`config.mk`:
```
export PLATFORM = asap7
export DESIGN_NAME = lsu_byte_seq
export DESIGN_NICKNAME = d
export VERILOG_FILES = /design/src/rtl/lsu_pkg.sv /design/src/rtl/lsu_load_ext.sv /design/src/rtl/lsu_byte_seq.sv
export SDC_FILE = /design/constraint.sdc
export NUM_CORES = 1
export LEC_CHECK = 0
export BUFFER_PORTS_ARGS = -buffer_cell BUFx2_ASAP7_75t_R
export CAP_MARGIN = 20
export CORE_MARGIN = 1.5
export CORE_UTILIZATION = 35
export CORNER = TC
export CTS_BUF_LIST = BUFx4_ASAP7_75t_R
export DETAILED_ROUTE_END_ITERATION = 10
export GPL_ROUTABILITY_DRIVEN = 0
export SYNTH_ARGS = -nofsm -noshare
export SYNTH_HDL_FRONTEND = slang
export SYNTH_SLANG_ARGS = --single-unit
```
`constraint.sdc`:
```
# times in ps, capacitances in fF
create_clock -name clk -period 740 [get_ports clk]
set_input_delay 74 -clock clk [delete_from_list [all_inputs] [get_ports clk]]
set_output_delay 74 -clock clk [all_outputs]
set_load 10 [all_outputs]
```
`src/rtl/lsu_pkg.sv`:
```
// lsu_pkg: shared states, access sizes and funct3 codes for the load/store sequencer.
package lsu_pkg;
    typedef enum logic [1:0] {IDLE, ACCESS, RESP} lsu_state_t;
    localparam logic [1:0] SZ_B = 2'd0;
    localparam logic [1:0] SZ_H = 2'd1;
    localparam logic [1:0] SZ_W = 2'd2;
    localparam logic [2:0] F3_LB  = 3'b000;
    localparam logic [2:0] F3_LH  = 3'b001;
    localparam logic [2:0] F3_LW  = 3'b010;
    localparam logic [2:0] F3_LBU = 3'b100;
    localparam logic [2:0] F3_LHU = 3'b101;
    localparam logic [2:0] F3_SB  = 3'b000;
    localparam logic [2:0] F3_SH  = 3'b001;
    localparam logic [2:0] F3_SW  = 3'b010;
endpackage

```
`src/rtl/lsu_load_ext.sv`:
```
// lsu_load_ext: sign- or zero-extends the assembled load bytes to XLEN.
module lsu_load_ext import lsu_pkg::*; #(
    parameter int XLEN = 32
) (
    input  logic [XLEN-1:0] acc,
    input  logic [1:0]      size,
    input  logic            uns,
    output logic [XLEN-1:0] rdata
);
    always_comb begin
        rdata = (size == SZ_B) ? {{(XLEN-8){acc[7] & ~uns}}, acc[7:0]} :
                (size == SZ_H) ? {{(XLEN-16){acc[15] & ~uns}}, acc[15:0]} : acc;
    end
endmodule

```
`src/rtl/lsu_byte_seq.sv`:
```
// lsu_byte_seq: splits one RISC-V load/store into 1, 2 or 4 byte accesses
// on an 8-bit data memory and returns the extended load result.
module lsu_byte_seq import lsu_pkg::*; #(
    parameter int ADDR_W = 8,
    parameter int XLEN   = 32
) (
    input  logic              clk,
    input  logic              rst,
    input  logic              req_valid,
    output logic              req_ready,
    input  logic              req_we,
    input  logic [2:0]        req_funct3,
    input  logic [ADDR_W-1:0] req_addr,
    input  logic [XLEN-1:0]   req_wdata,
    output logic              resp_valid,
    input  logic              resp_ready,
    output logic [XLEN-1:0]   resp_rdata,
    output logic              resp_err,
    output logic [ADDR_W-1:0] mem_a,
    output logic [7:0]        mem_wd,
    output logic              mem_we,
    input  logic [7:0]        mem_rd
);
    lsu_state_t        state_q, state_d;
    logic              we_q, we_d, err_q, err_d;
    logic [2:0]        f3_q, f3_d;
    logic [ADDR_W-1:0] addr_q, addr_d;
    logic [XLEN-1:0]   wdata_q, wdata_d, acc_q, acc_d, ext;
    logic [1:0]        idx_q, idx_d, last_idx;
    logic              illegal;

    // Last byte index is N-1: 0, 1 or 3 for byte, half, word.
    assign last_idx = {f3_q[1], f3_q[1] | f3_q[0]};
    assign illegal  = (&req_funct3[1:0]) | (req_we & req_funct3[2]);

    lsu_load_ext #(.XLEN(XLEN)) u_ext (
        .acc   (acc_q),
        .size  (f3_q[1:0]),
        .uns   (f3_q[2]),
        .rdata (ext)
    );

    always_ff @(posedge clk) begin
        if (rst) begin
            state_q <= IDLE;
            we_q    <= 1'b0;
            err_q   <= 1'b0;
            f3_q    <= '0;
            addr_q  <= '0;
            wdata_q <= '0;
            acc_q   <= '0;
            idx_q   <= '0;
        end else begin
            state_q <= state_d;
            we_q    <= we_d;
            err_q   <= err_d;
            f3_q    <= f3_d;
            addr_q  <= addr_d;
            wdata_q <= wdata_d;
            acc_q   <= acc_d;
            idx_q   <= idx_d;
        end
    end

    always_comb begin
        state_d    = state_q;
        we_d       = we_q;
        err_d      = err_q;
        f3_d       = f3_q;
        addr_d     = addr_q;
        wdata_d    = wdata_q;
        acc_d      = acc_q;
        idx_d      = idx_q;
        req_ready  = 1'b0;
        resp_valid = 1'b0;
        resp_err   = 1'b0;
        resp_rdata = '0;
        mem_a      = addr_q;
        mem_wd     = '0;
        mem_we     = 1'b0;
        case (state_q)
            IDLE: begin
                req_ready = 1'b1;
                if (req_valid) begin
                    we_d    = req_we;
                    f3_d    = req_funct3;
                    addr_d  = req_addr;
                    wdata_d = req_wdata;
                    err_d   = illegal;
                    idx_d   = '0;
                    acc_d   = '0;
                    state_d = illegal ? RESP : ACCESS;
                end
            end
            ACCESS: begin
                mem_a  = addr_q + ADDR_W'(idx_q);
                mem_we = we_q & ~rst;
                mem_wd = we_q ? wdata_q[{idx_q, 3'b000} +: 8] : 8'h00;
                if (!we_q) acc_d[{idx_q, 3'b000} +: 8] = mem_rd;
                idx_d = idx_q + 2'd1;
                if (idx_q == last_idx) state_d = RESP;
            end
            RESP: begin
                resp_valid = 1'b1;
                resp_err   = err_q;
                resp_rdata = (we_q | err_q) ? '0 : ext;
                if (resp_ready) state_d = IDLE;
            end
            default: state_d = IDLE;
        endcase
    end
endmodule

```
---- Yosys cells after proc, flatten, opt, wreduce, memory -nomap -nowiden ----
Cells that the tools add are included.
word-level totals
  bits in registers ....................... 81
  bits of input ports ..................... 56
  output and inout port bits .............. 52
  word-level logic and storage cells ...... 61
operators by class
  $add $sub $neg .......................... 3
  eq/ne operators ......................... 8
  shift-type cells ........................ 3
  muxes and demuxes ....................... 22
  bitwise gates (word level) .............. 9
  reductions and logical operators ........ 8
operator list
  kind                      number
  $mux W32                  6
  $pmux W32 S2              1
  $bwmux W32                1
  $shift A8 B7 Y32 const A  1
  $shiftx A32 B6 Y8         1
  $shiftx A8 B7 Y32         1
  $mux W8                   3
  $mux W2                   5
  $add A8 B2 Y8             1
  $ne A2 B2 Y1 const B      4
  $neg A5 Y7                1
  $pmux W2 S3               1
  $reduce_and A2 Y1         3
  $reduce_and A3 Y1         2
  $and A1 B1 Y1             4
  $eq A2 B1 Y1 const B      2
  $logic_not A2 Y1          2
  $mux W1                   4
  $pmux W2 S2               1
  $or A1 B1 Y1              3
  $add A2 B1 Y2 const B     1
  $eq A2 B2 Y1              1
  $eq A2 B2 Y1 const B      1
  $not A1 Y1                2
  $reduce_bool A2 Y1        1

---- Longest topological paths before layout ----
Gate-level depths: netlist of the first run.
  word-level depth ........................ 6
  mapped depth ............................ 8
  depth with buffers taken out ............ 6

---- By module ----
A second synthesis of the first run with hierarchy kept.
unflattened totals
  cell total of the unflattened synthesis .. 522
  area, all modules ....................... 66.864 µm²
modules (own cells, without submodules)
  module        times used  cells an instance  area each (µm²)  seq. area each (µm²)
  lsu_byte_seq  1           478                62.286           23.620
  lsu_load_ext  1           44                 4.578            0.000

---- Least setup slack after synthesis of the first run ----
No wires, ideal clock.
  kind .................................... register to output
  start point ............................. register idx_q[0]
  end point ............................... output mem_a[7]
  arrival ................................. 324.6 ps
  data required time ...................... 666.0 ps
  slack ................................... 341.4 ps
  cell stages (with the launch flop) ...... 9
  buffers on the path ..................... 2
  cell sequence ........................... DFFHQNx1 -> BUFx2 -> BUFx2 -> NOR2x1 -> FAx1 -> OR3x1 -> OR3x1 -> OR4x1 -> XOR2x2
on the way
  cells in the longest elaborated chain, start to end .. 2
ends and longest elaborated chain
  what                    line                RTL
  from (decl)             lsu_byte_seq.sv:29  logic [1:0] idx_q, idx_d, last_idx;
  from (signal assigned)  lsu_byte_seq.sv:61  idx_q <= idx_d;
  $add A8 B2 Y8           lsu_byte_seq.sv:96  mem_a = addr_q + ADDR_W'(idx_q);
  $mux W8                 lsu_byte_seq.sv:81  case (state_q)
  to (decl)               lsu_byte_seq.sv:19  output logic [ADDR_W-1:0] mem_a,
No other way between the ends.

---- Final worst setup path of the first run ----
  start point ............................. register state_q[1]
  end point ............................... output mem_a[7]
on the way
  cells in the longest elaborated chain, start to end .. 2
ends and longest elaborated chain
  what                    line                RTL
  from (decl)             lsu_byte_seq.sv:24  lsu_state_t state_q, state_d;
  from (signal assigned)  lsu_byte_seq.sv:54  state_q <= state_d;
  $eq A2 B1 Y1            lsu_byte_seq.sv:81
  $mux W8                 lsu_byte_seq.sv:81
No other way between the ends.

==> qor.txt, run 1 <==
Layout Cells excl Fill = 709
Nets@finish = 663
Hold buffers post-CTS = 0
Unrepaired setup endpoints after global routing = false
Total Power = 0.0003155 W
CP max FO = 29
Avg WL per Cell = 2.093 µm
Status = finished, final reports clean
TritonRoute pass-1 iters = 4
Largest family of logic cells by synthesized area = simple AND/OR/NAND/NOR gates
Drc violations = 0
Clk root buf = BUFx4
Hold Violations, Final = 0
Max Cap Violations = 0
Max clock buf depth = 2
CP dominant cell by count = OR3x1
Most common cell after layout, fill and taps aside = BUFx2
Syn_nets = 586
Vias in the first global route = 4485
Setup_tns = 0 ps
Die X = 16.56 µm
FF+latch area = 23.62 µm²
CP delay by family, top = flip-flops
# IOs = 108
Arrival @ worst endpoint = 451 ps
Area contributors post-synth = DFFHQNx1 (37%), OA211x2 (11%), NAND2x1 (7.7%)
DIE HEIGHT = 16.56 µm
Worst-path clk slew = 27 ps
Fraction of layout cells with a size suffix above 1 = 0.4583
# fillers = 960
# resized after CTS = 0
Simple logic cell fraction of the synthesized area = 0.2692
CTS sink count = 81
Setup Viol. Count Final = 0
Hold Path Class = in2reg
H-tree depth = 3
Port buffer count = 107
Post-synthesis compound-gate area fraction = 0.2529
Worst slew margin relative to its limit = 0.2437
Largest net degree at the start of global routing = 73
Dpl ws = 291.9 ps
Total grt overflow = 0
Slew Limit Fails = 0
Starting density of the core = 0.3602
Worst-Margin Slew = 242.0 ps
Most frequent cells in the layout = BUFx2 (107), DFFHQNx1 (81), OA211x2 (62)
Die area = 274.2 µm²
Area occupied by multi-input gates = 34.76 µm²
Post-Syn Area per Cell = 0.1216 µm²
DRT iter0 DRCs = 123
Largest area contributor in the netlist = DFFHQNx1
Syn Inst Count = 529
#FFs+latches synth = 81
CP cell instances = INVx2, OR3x1, OR3x1, OR4x1, XOR2x2, BUFx2
Worst setup SP type = register
Post-synthesis xor/xnor area fraction = 0.01496
Core area = 178.6 µm²
Inserted Clock Buffers = 9
CP Class = reg2out
CP max stage delay = 134 ps
Worst path slowest cell = DFFHQNx1
Routed WL = 1.484 mm
Antenna Violating Nets Remaining = 0
Crit path buf inv count = 2
First-pass GRT wire length = 2.313 mm
Pwr Density = 4300 nW/µm²
CTS tree = done
Vias after detailed routing = 4776
Required time of the critical path = 666 ps
HPWL after DPL = 1.095 mm
Area growth from synthesis to layout = 14.03%
Mapped cell area = 64.34 µm²
Synth cell types = 28
Worst skew pair latency = 65 ps
Post-layout minimum cycle time = 525.1 ps
Leakage = 65.77 nW
Placed Cells = 693
Post-CTS setup buffer count = 0
Yosys warns = 1
Vias per cell = 6.736
VDD IR max = 0.001005 V
Finished Cell Area = 73.37 µm²
Top cell type's share of synthesized area = 0.3671
Final period util = 0.7097
Sequential share of the synthesized area = 0.3671
Dpl cell area = 71.78 µm²
Max Clk Rate = 1904 MHz
Clock Skew = 3.920 ps
Total GRT Usage = 0.06471
Setup ws final = 214.9 ps
# rows = 49
Nature of the critical path endpoint = output port
Adder-cell share of the synthesized area = 0.003172
N_diodes = 0
final cells by class:
type / instances / area share
Clock buffer: 9 / 0.01252
Clock inverter: 7 / 0.009141
Inverter: 55 / 0.03378
Multi-Input combinational cell: 349 / 0.4738
Sequential cell: 81 / 0.3219
Tap cell: 98 / 0.03895
Timing Repair Buffer: 110 / 0.1099
cell usage after synthesis (all sizes together):
library cell and count:
AO21 42, BUF 44, OA211 62, OA21 28, INV 55, OR4 13, AND4 1, OR2 28
NOR2 27, NAND2 58, AOI21 17, OAI21 2, AND3 15, AND5 16, FA 1, XOR2 6
OR3 7, AO221 1, DFFHQN 81, AND2 24, AO22 1
kinds of logic after synthesis:
kind of cell | after synthesis
adders and majority gates | 1
xor gates and xnor gates | 6
buffers and inverters | 99
AOI/OAI and AO/OA | 153
and+or+nand+nor | 189
DFF | 81
per-stage QoR:
step	hold WS [ps]	utilization
after detailed placement	66.74	0.4019
after global placement	66.26	0.4019
after CTS	31.15	0.4108
after floorplan	64.29	-
final	33.63	0.4108
after global routing	28.53	0.4108
flip-flops by register name (all words and copies together) (netlist names):
name,cells
idx_q,2
state_q,2
wdata_q,32
addr_q,8
err_q,1
we_q,1
f3_q,3
acc_q,32
power breakdown:
| group | switching [W] | internal, W |
|---|---|---|
| logic | 0.0000459 | 0.0000358 |
| registers | 0.0000110 | 0.000144 |
| clock network | 0.0000509 | 0.0000273 |
| total | 0.000108 | 0.000208 |
path summary, 6_finish.rpt:
| check | start | to | slack [ps] | depth (start not counted) |
|---|---|---|---|---|
| worst max-delay path | state_q[1] | mem_a[7] | 215 | 6 |
| worst min-delay path | resp_ready | state_q[1] | 34 | 3 |
| worst max register to register | state_q[1] | wdata_q[16] | 364 | 4 |
| worst min register to register | acc_q[28] | acc_q[28] | 67 | 2 |
worst reg2reg max path, delay by kind of cell, from the launching register on:
kind / cells / stage delay [ps]
AND/OR/NAND/NOR: 2 / 86
AO/OA/AOI/OAI: 1 / 78
buffers and inverters: 1 / 77
flip-flops: 1 / 124
layer usage:
layer	GRT usage	vias up	wire, µm
M1	-	1959	-
M4	0.02858	64	151
M3	0.1202	258	667
M6	0	0	0
M7	0	-	0
M5	0.02273	0	58
M2	0.1450	2495	605
Power figures use the tool's default switching activity.
==> run 2: changes to the inputs <==
Clock period 740 ps to 525 ps, I/O delays scaled along.
==> run 2 against run 1 <==
Clock skew up 1.3 ps. Final cell count up 0.42%. Wire length up 2.1%. Power up 41%. Critical endpoint is now resp_rdata[15]. Register-to-register slack worse by 170 ps. Hold slack worse by 20 ps.
==> qor.txt, run 2 (synthesis gave the netlist of run 1 again) <==
CP cell instances = INVx2, OR4x1, AOI21x1, BUFx2
DIE HEIGHT = 16.56 µm
Post-layout minimum cycle time = 468.7 ps
Die X = 16.56 µm
Worst skew pair latency = 66 ps
Total GRT Usage = 0.06624
Worst path slowest cell = OR4x1
Post-CTS setup buffer count = 0
Most common cell after layout, fill and taps aside = BUFx2
Routed WL = 1.515 mm
Clk root buf = BUFx4
Hold buffers post-CTS = 0
Clock Skew = 5.232 ps
First-pass GRT wire length = 2.360 mm
Max clock buf depth = 2
# IOs = 108
Critical Path Stages = 4
Setup crit end = resp_rdata[15]
Arrival @ worst endpoint = 416 ps
Core area = 178.6 µm²
Sequential share of power = 0.487
CP delay by family, top = simple AND/OR/NAND/NOR gates
Leakage = 66.17 nW
Hold Violations, Final = 0
Worst slew margin relative to its limit = 0.3809
Worst setup SP type = register
CP max stage delay = 118 ps
VDD IR max = 0.001458 V
CP max FO = 24
CP Class = reg2out
DRT iter0 DRCs = 158
CTS tree = done
Max Cap Violations = 0
Die area = 274.2 µm²
H-tree depth = 3
Status = finished, final reports clean
Sw Ratio = 0.3423
N_diodes = 0
Final period util = 0.8929
Switching power = 0.0001522 W
Cell Int Power = 0.0002925 W
Crit path buf inv count = 2
Starting density of the core = 0.3602
Nets@finish = 666
Pwr Density = 6025 nW/µm²
CTS sink count = 81
Vias in the first global route = 4535
Max Clk Rate = 2133 MHz
Slew Limit Fails = 0
Nature of the critical path endpoint = output port
Layout Cells excl Fill = 712
Inserted Clock Buffers = 9
HPWL after DPL = 1.117 mm
RR Startpoint = state_q[0]
Avg WL per Cell = 2.128 µm
Hold Path Class = in2reg
# rows = 49
Total grt overflow = 0
Placed Cells = 696
Clock share of power = 0.247
Biggest regs = acc_q: 32 flops, wdata_q: 32 flops, addr_q: 8 flops
Unrepaired setup endpoints after global routing = false
TritonRoute pass-1 iters = 3
FF-to-FF End = wdata_q[3]
Setup crit start = state_q[0]
Vias per cell = 6.923
Port buffer count = 107
Vias after detailed routing = 4929
Fraction of layout cells with a size suffix above 1 = 0.4609
Comb power frac = 0.266
# resized after CTS = 0
Worst R2R Setup Slack = 189 ps
Antenna Violating Nets Remaining = 0
Drc violations = 0
Worst-path clk slew = 29 ps
Required time of the critical path = 473 ps
Largest net degree at the start of global routing = 49
FF-to-FF path depth = 4
Worst-Margin Slew = 198.1 ps
Area growth from synthesis to layout = 14.73%
Most frequent cells in the layout = BUFx2 (107), DFFHQNx1 (81), OA211x2 (62)
Setup Viol. Count Final = 0
Setup_tns = 0 ps
Hold Startpoint = resp_ready
[run 2: cell count changes in the layout (fill, tap and decap cells not counted)]
cell          previous run  this run
INVx6                    1         2
INVx5                    3         0
BUFx3                    3         6
INVx2                    3         4
CKINVDCx5p33             0         1
[run 2: worst reg2reg max path, stage by stage (launching register included)]
cell and delay [ps]:
DFFHQNx1 88, AND2x4 40, NAND2x2 44, BUFx3 74
OA211x2 78
[run 2: worst min path at each step]
stage / endpoint / cells after the start
5_1_grt: wdata_q[1] / 2
3_5_place_dp: acc_q[30] / 2
2_1_floorplan: acc_q[30] / 2
3_3_place_gp: acc_q[30] / 2
4_1_cts: state_q[1] / 3
6_report: state_q[1] / 3
[run 2: power by group through the flow]
stage               Sequential [W]  Combinational, W  Clock (W)
finish                    0.000217          0.000118   0.000110
global route              0.000218          0.000125   0.000117
CTS                       0.000217          0.000119   0.000111
detailed placement        0.000224          0.000118          0
global placement          0.000224          0.000118          0
floorplan                 0.000221          0.000106          0
[run 2: cell type report]
cell class	count	area (µm²)
inverters	55	2.479
flip-flops and latches	81	23.62
clock buffers	9	0.9185
fillers	945	104.8
clock inverters	7	0.8602
repair buffers	113	8.325
multi-input cells	349	34.76
well taps	98	2.858
[run 2: metal layers]
metal | vias to the layer above | wire length [µm] | track usage
M7 | - | 0 | 0
M6 | 0 | 0 | 0
M5 | 0 | 71 | 0.02577
M4 | 72 | 146 | 0.02900
M3 | 293 | 672 | 0.1204
M2 | 2599 | 624 | 0.1496
M1 | 1965 | - | -
[run 2: through the flow]
step	util	worst slack, ps	total power (W)	hold WS (ps)	cell area [µm²]
finish	0.4133	56.25	0.0004448	13.28	73.82
global route	0.4133	34.72	0.0004594	7.158	73.82
CTS	0.4133	55.11	0.0004467	10.65	73.82
detailed placement	0.4033	132.4	0.0003426	66.34	72.04
global placement	0.4033	141.4	0.0003417	66.18	72.04
floorplan	-	147.9	0.0003268	64.29	64.34
==> run 3: changes to the inputs <==
Settings changed: CORE_MARGIN 1.5 to 2, CTS_CLUSTER_DIAMETER set to 25.
==> run 3 against run 2 <==
Non-clock buffer count stayed put. Critical path type unchanged. First-iteration DRC count is 9.5% lower. Sequential share of layout area is 0.13 points higher. Final area is 0.41% lower. Global-route usage is 0.59 points lower. Largest cell class unchanged. Highest routed layer unchanged.
==> qor.txt, run 3 (synthesis gave the netlist of run 1 again) <==
Status = finished, final reports clean
Routing usage on M2 = 0.1247
Hold Startpoint = resp_ready
Vias per cell = 6.815
Nets@finish = 666
Die X = 17.56 µm
Setup crit start = state_q[0]
Fraction of layout cells with a size suffix above 1 = 0.4609
VDD IR max = 0.001411 V
Setup Viol. Count Final = 0
Die area = 308.3 µm²
Area occupied by multi-input gates = 34.76 µm²
Required time of the critical path = 473 ps
Grt M4 use = 0.04059
RR Startpoint = state_q[1]
# fillers = 953
Nature of the critical path endpoint = output port
Total GRT Usage = 0.06035
Worst-path clk slew = 26 ps
CP max FO = 24
Worst hold endpoint = state_q[1]
Worst setup SP type = register
Arrival @ worst endpoint = 412 ps
Slew Limit Fails = 0
DRT iter0 DRCs = 143
Biggest regs = acc_q: 32 flops, wdata_q: 32 flops, addr_q: 8 flops
Final period util = 0.8854
Worst R2R Setup Slack = 189 ps
Antenna Violating Nets Remaining = 0
TritonRoute pass-1 iters = 3
Max clock buf depth = 2
CP Class = reg2out
Vias after detailed routing = 4852
FF-to-FF path depth = 5
# rows = 49
CP max stage delay = 119 ps
Post-layout minimum cycle time = 464.8 ps
Port buffer count = 107
Worst-Margin Slew = 196.0 ps
Routed WL = 1.564 mm
FF-to-FF End = wdata_q[18]
Max Clk Rate = 2151 MHz
Hold Violations, Final = 0
CTS tree = done
Most common cell after layout, fill and taps aside = BUFx2
Area growth from synthesis to layout = 14.25%
M3 Use GR = 0.1129
Worst path slowest cell = OR4x1
Unrepaired setup endpoints after global routing = false
Starting density of the core = 0.3602
FF+latch area = 23.62 µm²
# resized after CTS = 0
Max Cap Violations = 0
Inserted Clock Buffers = 9
GR peak layer = M2
Most frequent cells in the layout = BUFx2 (107), DFFHQNx1 (81), OA211x2 (62)
Core area = 178.6 µm²
HPWL after DPL = 1.170 mm
Hold WS = 12.63 ps
Largest net degree at the start of global routing = 49
Clock Skew = 4.022 ps
First-pass GRT wire length = 2.346 mm
DIE HEIGHT = 17.56 µm
WHS Path Cells = 3
Worst skew pair latency = 65 ps
Total grt overflow = 0
Avg WL per Cell = 2.197 µm
CP cell instances = INVx2, OR4x1, AOI21x1, BUFx2
CTS sink count = 81
H-tree depth = 3
Leakage = 66.00 nW
Hold buffers post-CTS = 0
Post-CTS setup buffer count = 0
Pwr Density = 5973 nW/µm²
# IOs = 108
Hold Path Class = in2reg
Setup_tns = 0 ps
Drc violations = 0
Worst slew margin relative to its limit = 0.3874
Clk root buf = BUFx4
N_diodes = 0
Vias in the first global route = 4416
## run 3: where the power goes
part	internal (W)	total [W]	switching, W
logic	0.0000507	0.000118	0.0000677
clock network	0.0000367	0.000104	0.0000673
registers	0.000204	0.000217	0.0000129
total	0.000291	0.000439	0.000148
## run 3: area by class of cell
type,instances,area share
Clock buffer,9,0.01250
Clock inverter,7,0.007537
Inverter,55,0.03372
Multi-Input combinational cell,349,0.4728
Sequential cell,81,0.3213
Tap cell,98,0.03887
Timing Repair Buffer,113,0.1132
## run 3: worst max-delay path: cells and delay by family (launching register included)
kind | cells | cell delay (ps)
flip-flops | 1 | 90
AO/OA/AOI/OAI | 1 | 31
buffers and inverters | 2 | 100
AND/OR/NAND/NOR | 1 | 119
## run 3: worst max-delay path by stage
| stage | cells past startpoint | slack, ps | to |
|---|---|---|---|
| after global placement | 4 | 140 | resp_rdata[14] |
| final | 4 | 60 | resp_rdata[15] |
| after CTS | 4 | 59 | resp_rdata[15] |
| after global routing | 4 | 42 | resp_rdata[15] |
| after floorplan | 8 | 148 | mem_a[7] |
| after detailed placement | 4 | 133 | resp_rdata[15] |
## run 3: per-stage QoR
step	cells	setup WS [ps]	utilization	instance area (µm²)	total power, W
after floorplan	529	147.9	-	64.34	0.0003268
final	712	60.18	0.4116	73.51	0.0004391
after global routing	712	41.53	0.4116	73.51	0.0004536
after global placement	696	140.4	0.4033	72.04	0.0003420
after detailed placement	696	133.0	0.4033	72.04	0.0003427
after CTS	712	58.73	0.4116	73.51	0.0004421
## run 3: routing by layer
metal / vias to the layer above / routed length (µm)
M1: 1965 / -
M2: 2520 / 588
M3: 301 / 694
M4: 66 / 215
M5: 0 / 66
M6: 0 / 0
M7: - / 0
